==> src/rtl/led_pwm_pio.sv <==
// Avalon-MM LED PWM controller with synchronised switch inputs, edge capture and interrupt.
// Define LED_PWM_PIO_PRESCALE_EN to include the 8-bit PWM prescaler (CTRL[15:8]).
module led_pwm_pio #(
    parameter int NUM_CH   = 8,
    parameter int PWM_BITS = 8,
    parameter int IN_W     = 4
) (
    input  logic                clk_clk,
    input  logic                reset_reset_n,
    input  logic [3:0]          avs_address,
    input  logic                avs_write,
    input  logic                avs_read,
    input  logic [31:0]         avs_writedata,
    output logic [31:0]         avs_readdata,
    input  logic [IN_W-1:0]     sw_in,
    output logic [NUM_CH-1:0]   led_out,
    output logic                irq
);

    localparam logic [PWM_BITS-1:0] CNT_MAX = '1;

    logic                r_en;
`ifdef LED_PWM_PIO_PRESCALE_EN
    logic [7:0]          r_prescale;
    logic [7:0]          r_pre_cnt;
`endif
    logic [IN_W-1:0]     r_sync1;
    logic [IN_W-1:0]     r_sync2;
    logic [IN_W-1:0]     r_sync3;
    logic [IN_W-1:0]     r_edge;
    logic [IN_W-1:0]     r_irq_mask;
    logic [1:0]          r_arm_cnt;
    logic [PWM_BITS-1:0] r_cnt;
    logic [PWM_BITS-1:0] r_duty_sh  [NUM_CH];
    logic [PWM_BITS-1:0] r_duty_act [NUM_CH];
    logic [NUM_CH-1:0]   r_led;
    logic                r_irq;
    logic [31:0]         r_rdata;

    logic                w_wr_ctrl;
    logic                w_wr_mask;
    logic                w_tick;
    logic                w_wrap;
    logic [IN_W-1:0]     w_rise;
    logic [IN_W-1:0]     w_edge_clr;
    logic [31:0]         w_rdata;
    logic                w_unused_wdata;

    assign w_wr_ctrl      = avs_write && (avs_address == 4'd0);
    assign w_wr_mask      = avs_write && (avs_address == 4'd3);
    assign w_edge_clr     = (avs_write && (avs_address == 4'd2)) ? avs_writedata[IN_W-1:0] : '0;
    assign w_unused_wdata = ^avs_writedata;

    always_ff @(posedge clk_clk or negedge reset_reset_n) begin
        if (!reset_reset_n) begin
            r_en       <= 1'b0;
            r_irq_mask <= '0;
`ifdef LED_PWM_PIO_PRESCALE_EN
            r_prescale <= '0;
`endif
        end else begin
            if (w_wr_ctrl) begin
                r_en <= avs_writedata[0];
`ifdef LED_PWM_PIO_PRESCALE_EN
                r_prescale <= avs_writedata[15:8];
`endif
            end
            if (w_wr_mask) begin
                r_irq_mask <= avs_writedata[IN_W-1:0];
            end
        end
    end

`ifdef LED_PWM_PIO_PRESCALE_EN
    // ">=" keeps the prescaler from running past a PRESCALE value lowered mid-count
    assign w_tick = r_en && (r_pre_cnt >= r_prescale);

    always_ff @(posedge clk_clk or negedge reset_reset_n) begin
        if (!reset_reset_n) begin
            r_pre_cnt <= '0;
        end else if (!r_en || w_tick) begin
            r_pre_cnt <= '0;
        end else begin
            r_pre_cnt <= r_pre_cnt + 8'd1;
        end
    end
`else
    assign w_tick = r_en;
`endif

    assign w_wrap = w_tick && (r_cnt == CNT_MAX);

    always_ff @(posedge clk_clk or negedge reset_reset_n) begin
        if (!reset_reset_n) begin
            r_cnt <= '0;
            r_led <= '0;
            for (int i = 0; i < NUM_CH; i++) begin
                r_duty_sh[i]  <= '0;
                r_duty_act[i] <= '0;
            end
        end else begin
            if (!r_en) begin
                r_cnt <= '0;
            end else if (w_tick) begin
                r_cnt <= r_cnt + 1'b1;
            end
            for (int i = 0; i < NUM_CH; i++) begin
                if (avs_write && (avs_address == 4'(8 + i))) begin
                    r_duty_sh[i] <= avs_writedata[PWM_BITS-1:0];
                end
                if (w_wrap) begin
                    r_duty_act[i] <= r_duty_sh[i];
                end
                r_led[i] <= r_en && (r_cnt < r_duty_act[i]);
            end
        end
    end

    // Edges stay masked until the synchroniser has filled with post-reset input values
    assign w_rise = (r_arm_cnt == 2'd0) ? (r_sync2 & ~r_sync3) : '0;

    always_ff @(posedge clk_clk or negedge reset_reset_n) begin
        if (!reset_reset_n) begin
            r_sync1   <= '0;
            r_sync2   <= '0;
            r_sync3   <= '0;
            r_arm_cnt <= 2'd3;
            r_edge    <= '0;
            r_irq     <= 1'b0;
        end else begin
            r_sync1 <= sw_in;
            r_sync2 <= r_sync1;
            r_sync3 <= r_sync2;
            if (r_arm_cnt != 2'd0) begin
                r_arm_cnt <= r_arm_cnt - 2'd1;
            end
            r_edge <= (r_edge & ~w_edge_clr) | w_rise;
            r_irq  <= |(r_edge & r_irq_mask);
        end
    end

    always_comb begin
        w_rdata = '0;
        case (avs_address)
            4'd0: begin
                w_rdata[0] = r_en;
`ifdef LED_PWM_PIO_PRESCALE_EN
                w_rdata[15:8] = r_prescale;
`endif
            end
            4'd1:    w_rdata[IN_W-1:0] = r_sync2;
            4'd2:    w_rdata[IN_W-1:0] = r_edge;
            4'd3:    w_rdata[IN_W-1:0] = r_irq_mask;
            default: begin
                for (int i = 0; i < NUM_CH; i++) begin
                    if (avs_address == 4'(8 + i)) begin
                        w_rdata[PWM_BITS-1:0] = r_duty_sh[i];
                    end
                end
            end
        endcase
    end

    always_ff @(posedge clk_clk or negedge reset_reset_n) begin
        if (!reset_reset_n) begin
            r_rdata <= '0;
        end else begin
            r_rdata <= avs_read ? w_rdata : '0;
        end
    end

    assign avs_readdata = r_rdata;
    assign led_out      = r_led;
    assign irq          = r_irq;

endmodule

==> config.mk <==
export PLATFORM = ihp-sg13g2
export DESIGN_NAME = led_pwm_pio
export DESIGN_NICKNAME = d
export VERILOG_FILES = /design/src/rtl/led_pwm_pio.sv
export SDC_FILE = /design/constraint.sdc
export NUM_CORES = 1
export LEC_CHECK = 0
export ABC_CLOCK_PERIOD_IN_PS = 2900
export BUFFER_PORTS_ARGS = -buffer_cell sg13g2_buf_4
export CAP_MARGIN = 20
export CORE_MARGIN = 25
export CORE_UTILIZATION = 35
export CTS_CLUSTER_DIAMETER = 200
export DETAILED_ROUTE_END_ITERATION = 8
export PLACE_DENSITY = 0.63
export SLEW_MARGIN = 20
export SYNTH_ARGS = -nofsm -noshare
export SYNTH_HDL_FRONTEND = slang
export SYNTH_SLANG_ARGS = --single-unit
==> constraint.sdc <==
create_clock -name clk_clk -period 2.9 [get_ports clk_clk]
set_input_delay 0.145 -clock clk_clk [delete_from_list [all_inputs] [get_ports clk_clk]]
set_output_delay 0.145 -clock clk_clk [all_outputs]
set_load 0.1 [all_outputs]
**Word level (Yosys, flattened, before mapping)**

Cells that the tools add are included.

- $lt $le $gt $ge: 8
- $add $sub $neg: 2
- Muxes and demuxes: 15
- Eq/ne operators: 12
- Multiply operators: 0
- Reductions and logical operators: 25
- Bitwise logic cells: 6
- Shift-type cells: 0
- Div/mod/pow operators: 0

Operator list:

| kind | count |
|---|---|
| 8-bit two-way mux | 10 |
| 8-bit < comparator | 8 |
| 4-bit == test, second input constant | 8 |
| 1-bit logical AND | 20 |
| 4-bit bitwise AND | 3 |
| 4-bit two-way mux | 3 |
| 3-bit case mux with 4 select lines | 1 |
| 8-bit by 1-bit adder with 8-bit output, second input constant | 1 |
| 4-bit by 2-bit == test with 1-bit output, second input constant | 2 |
| 8-bit == test, second input constant | 1 |
| 4-bit inverter | 2 |
| 4-bit OR reduction | 2 |
| 4-bit by 1-bit == test with 1-bit output, second input constant | 1 |
| 4-bit logical NOT | 1 |
| 4-bit OR | 1 |
| 1-bit case mux with 4 select lines | 1 |
| 2-bit logical NOT | 1 |
| 2-bit nonzero test | 1 |
| 2-bit by 1-bit subtractor with 2-bit output, second input constant | 1 |

- Logic and storage cells: 95
- Register bits: 176
- Bits in latches: 0
- Output and inout port bits: 41
- Input port bits: 44
- Memories: 0
- Bits in writable memories: 0
- Memory bits (read-only): 0

**Logic depth before layout (Yosys ltp)**

Gate-level depths: netlist of run 1.

- Depth in word-level cells: 11
- Gate-level depth with buffers: 7
- Depth with buffers taken out: 5

**Worst setup path before layout of run 1**

No wires, ideal clock.

- Path type: flip-flop to flip-flop
- Start: register r_cnt[3]
- End: register r_duty_act[21] in the netlist's numbering
- Setup slack: 1.625 ns
- Required time: 2.782 ns
- Library setup time: 0.118 ns
- Cell stages (with the launch flop): 8
- Clock period less this slack: 1.275 ns
- Buffers on the path: 3
- Arrival: 1.157 ns
- Cell sequence: dfrbpq_1 -> buf_16 -> and4_2 -> and3_2 -> nand4_1 -> buf_8 -> buf_16 -> mux2_1

- Word-level cells in the longest chain between the ends: 2

Ends and longest elaborated chain:

| what | line | source |
|---|---|---|
| from (decl) | 33 | `logic [PWM_BITS-1:0] r_cnt;` |
| from (signal assigned) | 105 | `r_cnt <= r_cnt + 1'b1;` |
| 8-bit == test | 91 | `assign w_wrap = w_tick && (r_cnt == CNT_MAX);` |
| 1-bit logical AND | 91 |  |
| to (signal, indexed assignment) | 112 | `r_duty_act[i] <= r_duty_sh[i];` |
| to (decl) | 35 | `logic [PWM_BITS-1:0] r_duty_act [NUM_CH];` |

Every way passes these cells.
A chain may end at the register's enable or synchronous reset.

**Worst setup path in the final report of run 1**

- Start: register r_cnt[2]
- End: register r_duty_act[2] in the netlist's numbering

Same word-level chain as after synthesis.

==> results of run 1 <==
==> Yosys cell counts, types with 14 or more instances <==
cell type	n	share of area, %
nor2b_1	40	2.4
a221oi_1	14	1.3
nor2_1	26	1.2
nand2_1	32	1.5
a21oi_1	23	1.4
buf_1	50	2.4
nand2b_1	38	2.3
mux2_1	144	17
o21ai_1	54	3.2
dfrbpq_1	176	57
inv_1	17	0.61
a22oi_1	29	2.1
==> worst reg2reg max path, stage delays in order (launching register included) <==
cell,delay (ps)
dfrbpq_1,230
and4_2,230
and3_2,180
nand4_1,510
buf_2,260
buf_1,150
mux2_1,160
==> what timing repair did <==
action / 4_1_cts / 5_1_grt
setup endpoints to repair: 0 / 0
gates resized for setup: 0 / 0
hold endpoints to repair: 42 / 0
hold buffers: 14 / 0
==> worst max path at each step <==
stage                     slack [ps]             end      from  cells past startpoint
final                           1050   r_duty_act[2]  r_cnt[2]                      6
after global routing             850   r_duty_act[2]  r_cnt[2]                      6
after CTS                       1030   r_duty_act[2]  r_cnt[2]                      6
after floorplan                 1620  r_duty_act[21]  r_cnt[3]                      7
after detailed placement        1060   r_duty_act[2]  r_cnt[2]                      6
after global placement          1050  r_duty_act[18]  r_cnt[2]                      6
==> registers in the layout, indices dropped and copies added (netlist names) <==
register and cells:
avs_readdata 8, irq 1, led_out 8, r_arm_cnt 2
r_cnt 8, r_duty_act 64, r_duty_sh 64, r_edge 4
r_en 1, r_irq_mask 4, r_sync1 4, r_sync2 4
r_sync3 4
==> cells by family after synthesis <==
| family | synth area share, % |
|---|---|
| and+or+nand+nor | 10.2 |
| muxes | 17.7 |
| DFF | 56.9 |
| buffers and inverters | 6.38 |
| xor gates and xnor gates | 0.670 |
| other | 0.0479 |
| AOI/OAI and AO/OA | 8.10 |
==> stage by stage <==
step | instance area, um2 | total power (uW)
after floorplan | 15300 | 4060
after global placement | 15500 | 4250
after global routing | 17400 | 6880
after CTS | 17400 | 6710
after detailed placement | 15500 | 4250
final | 17400 | 6670
==> area by class of cell <==
class,instances,share of cell area [%]
tie cells,24,1.00
clock inverters,16,0.502
flip-flops and latches,176,49.7
repair buffers,125,7.52
clock buffers,49,8.67
multi-input cells,452,32.1
inverters,17,0.533
==> metal layers <==
| layer | part of all wire [%] | up-vias | wire length (um) | global-route usage, % |
|---|---|---|---|---|
| Metal1 | - | 2879 | - | - |
| Metal3 | 45 | 139 | 13200 | 9.78 |
| Metal2 | 52 | 2561 | 15200 | 14.3 |
| Metal4 | 3.0 | 0 | 871 | 0.131 |
| Metal5 | 0 | - | 0 | 0 |
==> where the power goes <==
part | switching [uW] | internal (uW)
combinational | 279 | 218
clock | 787 | 1650
sequential | 155 | 3580
total | 1220 | 5450
==> metrics.md, run 1 <==
| Metric | Value |
|---|---|
| Run status | `finished, violations left` |
| Violated checks | `fanout limit` |
| Dpl ws | `1060 ps` |
| Crit end category | `register` |
| Detailed Route WL | `29300 um` |
| Setup Fix Bufs, Post-CTS | `0` |
| Final Util | `41.0%` |
| Max Fanout on Critical Path | `8` |
| Crit-path cells | `and4_2, and3_2, nand4_1, buf_2, buf_1, mux2_1` |
| Vias/cell | `6.49` |
| Port-buffer cells | `36` |
| Final ANT Viol Nets | `0` |
| Vias in the first global route | `5948` |
| Die Wd | `258 um` |
| Largest stage delay on the critical path | `510 ps` |
| H-tree Lvls | `5` |
| Clock Tree Root | `buf_8` |
| N_diodes | `0` |
| Family with the most delay on the worst path | `simple AND/OR/NAND/NOR gates` |
| CTS Sinks | `176` |
| Syn Inst Count | `719` |
| Sequential area share after synthesis | `56.9%` |
| Worst rel slew slack | `70.8%` |
| Full die area | `66600 um2` |
| CP Class | `reg -> reg` |
| Tapcells | `0` |
| Yosys cell types | `30` |
| Post-Layout Cell Count | `859` |
| Initial antenna violation count | `0` |
| Top FF cell, synth | `dfrbpq_1` |
| Element type at the critical path start | `register` |
| R2R Path End | `r_duty_act[2]` |
| Most common cell after layout, fill and taps aside | `dfrbpq_1` |
| Core Rows | `54` |
| Buf/Inv on CP | `2` |
| Largest net degree at the start of global routing | `17` |
| Max Slew Vio Count | `0` |
| Max Freq | `542 MHz` |
| Reg2Reg Depth | `6` |
| Initial DRC Count | `251` |
| CP required | `3150 ps` |
| Worst Min Path Start | `avs_writedata[0]` |
| Hpwl dp | `22500 um` |
| Worst EP arrival | `2090 ps` |
| Worst R2R Setup Slack | `1050 ps` |
| Mean Syn Cell Area | `21.1 um2` |
| Drt pass-1 iters | `4` |
| Peak VDD IR | `0.00780 V` |
| Clk slew on worst S/H paths | `30 ps` |
| Die Span Y | `258 um` |
| Unrepaired setup endpoints after global routing | `false` |
| Pins over their fanout limit | `1` |
| I/O pin count | `85` |
| Share of cells above drive strength 1 | `10.7%` |
| Core area | `42300 um2` |
| Commonest cells after routing, fill and taps aside | `dfrbpq_1 (176), mux2_1 (144), buf_1 (70)` |
| Final worst slack | `1050 ps` |
| Power density over cell area | `385 nW/um2` |
| Transition time at the pin with the least slew margin | `731 ps` |
| # setup viols final | `0` |
| Clock skew | `12.7 ps` |
| Hold path depth | `3` |
| Leakage | `1.68 uW` |
| Slowest cell on the critical path | `nand4_1` |
| Wire per inst | `34.1 um` |
| GRT Overall Usage | `5.94%` |
| Tmin final | `1850 ps` |
| Placed instance count | `780` |
| Num CTS Buffers | `49` |
| GP Congestion | `0.481` |
| Initial core utilization | `35.8%` |
| CTS tree | `built` |
| GRT overflow | `0` |
| Clock Tree Buf Depth | `3` |
| Worst hold slack | `45.7 ps` |
| Hold endpoint | `r_irq_mask[0]` |
| # DRC | `0` |
| Synth warn | `1` |
| Syn Std Cell Area | `15200 um2` |
| Storage cell area | `8620 um2` |
| Final period utilization | `63.6%` |
| Maxcap violations | `0` |
| Post-route setup TNS | `0 ps` |
| Worst Hold Class | `in -> reg` |
| Via count | `5579` |
| First-pass GRT wire length | `44000 um` |
| Worst r2r src | `r_cnt[2]` |
| Final hold violation count | `0` |
| Clock Latency Late Sink | `380 ps` |
| Multi-input logic area | `5570 um2` |
| Fill count | `2512` |
| Area grow syn2layout | `14.4%` |
| Register bit total from synthesis | `176` |
| Final nets | `889` |
No activity file was read; power rests on OpenSTA's default activity.
==> run 2, diff against run 1 <==
--- a/config.mk
+++ b/config.mk
@@ -5,14 +5,14 @@
 export SDC_FILE = /design/constraint.sdc
 export NUM_CORES = 1
 export LEC_CHECK = 0
-export ABC_CLOCK_PERIOD_IN_PS = 2900
+export ABC_CLOCK_PERIOD_IN_PS = 1600
 export BUFFER_PORTS_ARGS = -buffer_cell sg13g2_buf_4
 export CAP_MARGIN = 20
 export CORE_MARGIN = 25
 export CORE_UTILIZATION = 35
 export CTS_CLUSTER_DIAMETER = 200
 export DETAILED_ROUTE_END_ITERATION = 8
-export PLACE_DENSITY = 0.63
+export PLACE_DENSITY = 0.65
 export SLEW_MARGIN = 20
 export SYNTH_ARGS = -nofsm -noshare
 export SYNTH_HDL_FRONTEND = slang
==> constraint.sdc (replaced) <==
create_clock -name clk_clk -period 1.6 [get_ports clk_clk]
set_input_delay 0.08 -clock clk_clk [delete_from_list [all_inputs] [get_ports clk_clk]]
set_output_delay 0.08 -clock clk_clk [all_outputs]
set_load 0.1 [all_outputs]
==> run 2 against run 1 <==
  * Largest cell class unchanged
  * Clock-buffer cell count unchanged
  * The flow still finishes with violations (fanout limit)
  * Routed wire length down 0.11%
  * Register-to-register slack worse by 860 ps
  * Die area unchanged
  * Via count up 0.70%
  * Power up 81%
  * Largest power group unchanged
==> metrics.md, run 2 (same netlist as run 1, synthesis figures left out) <==
| Metric | Value |
|---|---|
| Initial antenna violation count | `0 (unchanged)` |
| Leakage | `1.67 uW (was 1.68 uW)` |
| Die Wd | `258 um (unchanged)` |
| Area grow syn2layout | `15.5% (was 14.4%)` |
| Maxcap violations | `0 (unchanged)` |
| Run status | `finished, violations left (unchanged)` |
| Worst hold slack | `26.9 ps (was 45.7 ps)` |
| Die Span Y | `258 um (unchanged)` |
| Setup Fix Bufs, Post-CTS | `0 (unchanged)` |
| Top flop regs | `r_duty_act x64, r_duty_sh x64 (unchanged)` |
| Peak VDD IR | `0.00534 V (was 0.00780 V)` |
| Initial core utilization | `35.8% (unchanged)` |
| Clock Tree Buf Depth | `3 (unchanged)` |
| DP Area | `15700 um2 (was 15500 um2)` |
| CTS Sinks | `176 (unchanged)` |
| PostCTS Resize Cnt | `0 (unchanged)` |
| Unrepaired setup endpoints after global routing | `false (unchanged)` |
| Worst Min Path Start | `avs_address[1] (was avs_writedata[0])` |
| Largest stage delay on the critical path | `220 ps (was 510 ps)` |
| Transition time at the pin with the least slew margin | `366 ps (was 731 ps)` |
| Most common cell after layout, fill and taps aside | `dfrbpq_1 (unchanged)` |
| Fill count | `2501 (was 2512)` |
| Worst EP arrival | `1660 ps (was 2090 ps)` |
| Initial DRC Count | `257 (was 251)` |
| Metal2 usage | `14.5% (was 14.3%)` |
| Final nets | `910 (was 889)` |
| Core area | `42300 um2 (unchanged)` |
| Vias in the first global route | `5709 (was 5948)` |
| Num CTS Buffers | `49 (unchanged)` |
| Metal3 Resource Use GR | `9.44% (was 9.78%)` |
| Worst rel slew slack | `85.4% (was 70.8%)` |
| Clock Tree Root | `buf_8 (unchanged)` |
| CP startpoint | `r_cnt[0] (was r_cnt[2])` |
| Power density over cell area | `691 nW/um2 (was 385 nW/um2)` |
| Final hold violation count | `0 (unchanged)` |
| CTS tree | `built (unchanged)` |
| Crit-path cells | `and4_2, and3_2, nand4_1, buf_4, buf_2, buf_1, mux2_1 (was and4_2, and3_2, nand4_1, buf_2, buf_1, mux2_1)` |
| Grt Metal4 use | `0.0460% (was 0.131%)` |
| Final worst slack | `197 ps (was 1050 ps)` |
| Slowest cell on the critical path | `dfrbpq_1 (was nand4_1)` |
| Port-buffer cells | `36 (unchanged)` |
| N_diodes | `0 (unchanged)` |
| Hpwl dp | `22700 um (was 22500 um)` |
| Drt pass-1 iters | `4 (unchanged)` |
| Final period utilization | `87.7% (was 63.6%)` |
| Full die area | `66600 um2 (unchanged)` |
| Family with the most delay on the worst path | `simple AND/OR/NAND/NOR gates (unchanged)` |
| CP Class | `reg -> reg (unchanged)` |
| Busiest grt layer | `Metal2 (unchanged)` |
| Dpl ws | `189 ps (was 1060 ps)` |
| CP required | `1850 ps (was 3150 ps)` |
| Element type at the critical path start | `register (unchanged)` |
| Max Fanout on Critical Path | `7 (was 8)` |
| Pins over their fanout limit | `1 (unchanged)` |
| H-tree Lvls | `5 (unchanged)` |
| I/O pin count | `85 (unchanged)` |
| Share of cells above drive strength 1 | `10.6% (was 10.7%)` |
| Largest net degree at the start of global routing | `17 (unchanged)` |
| Tapcells | `0 (unchanged)` |
| # DRC | `0 (unchanged)` |
| Design area | `17500 um2 (was 17400 um2)` |
| Post-route setup TNS | `0 ps (unchanged)` |
| Final ANT Viol Nets | `0 (unchanged)` |
| Vias/cell | `6.38 (was 6.49)` |
| Max Slew Vio Count | `0 (unchanged)` |
| Worst Hold Class | `in -> reg (unchanged)` |
| First-pass GRT wire length | `43300 um (was 44000 um)` |
| Buf/Inv on CP | `3 (was 2)` |
| Crit end category | `register (unchanged)` |
| Post-Layout Cell Count | `880 (was 859)` |
| # setup viols final | `0 (unchanged)` |
| Placed instance count | `801 (was 780)` |
| Worst r2r src | `r_cnt[0] (was r_cnt[2])` |
| Wire per inst | `33.2 um (was 34.1 um)` |
| Violated checks | `fanout limit (unchanged)` |
| Detailed Route WL | `29300 um (about the same)` |
| Tmin final | `1400 ps (was 1850 ps)` |
| Core Rows | `54 (unchanged)` |
| Clk slew on worst S/H paths | `30 ps (about the same)` |
| Clock Latency Late Sink | `370 ps (was 380 ps)` |
| Commonest cells after routing, fill and taps aside | `dfrbpq_1 (176), mux2_1 (144), buf_1 (90) (was dfrbpq_1 (176), mux2_1 (144), buf_1 (70))` |
| Via count | `5618 (was 5579)` |
| Max Freq | `713 MHz (was 542 MHz)` |
| GRT overflow | `0 (unchanged)` |
| GP Congestion | `0.486 (was 0.481)` |
| GRT Overall Usage | `5.86% (was 5.94%)` |
| Clock skew | `6.05 ps (was 12.7 ps)` |
[run 2: area by class of cell]
type                    instances  area (um2)  area share, %
flip-flops and latches        176        8620           49.2
multi-input cells             452        5570           31.8
clock buffers                  49        1500           8.59
repair buffers                146        1470           8.39
tie cells                      24         174          0.994
inverters                      17        92.5          0.528
clock inverters                16        87.1          0.497
[run 2: metal layers]
layer / share of wire [%] / vias to the layer above / wire length (um)
Metal5: 0 / - / 0
Metal4: 3.0 / 0 / 887
Metal3: 45 / 142 / 13100
Metal2: 52 / 2548 / 15300
Metal1: - / 2928 / -
[run 2: metrics by stage]
stage               util [%]  total power (uW)
finish                  41.4             12100
floorplan                  -              7350
global route            41.4             12500
CTS                     41.4             12100
global placement        37.1              7700
detailed placement      37.1              7710
[run 2: worst paths after layout]
| check | endpoint | slack, ps | cells after the start |
|---|---|---|---|
| max in group asynchronous | r_duty_sh[28] | 1120 | 3 |
| worst min register to register | r_sync2[1] | 190 | 0 |
| worst max-delay path | r_duty_act[10] | 200 | 7 |
| worst min-delay path | avs_readdata[1] | 30 | 3 |
| min in group asynchronous | r_duty_sh[38] | 110 | 2 |
| worst max register to register | r_duty_act[10] | 200 | 7 |
[run 2: report_power, final]
part           switching, uW  internal, uW  total, uW
sequential               273          6490       6770
combinational            512           401        913
clock                   1430          2990       4420
[run 2: tightest hold or removal path, stage by stage]
cell and delay [ps]:
buf_4 100, a21o_1 110, a21oi_1 70
[run 2: timing repair]
| item | CTS | global route |
|---|---|---|
| hold buffers | 14 | 0 |
| setup endpoints to repair | 0 | 0 |
| hold endpoints to repair | 49 | 0 |
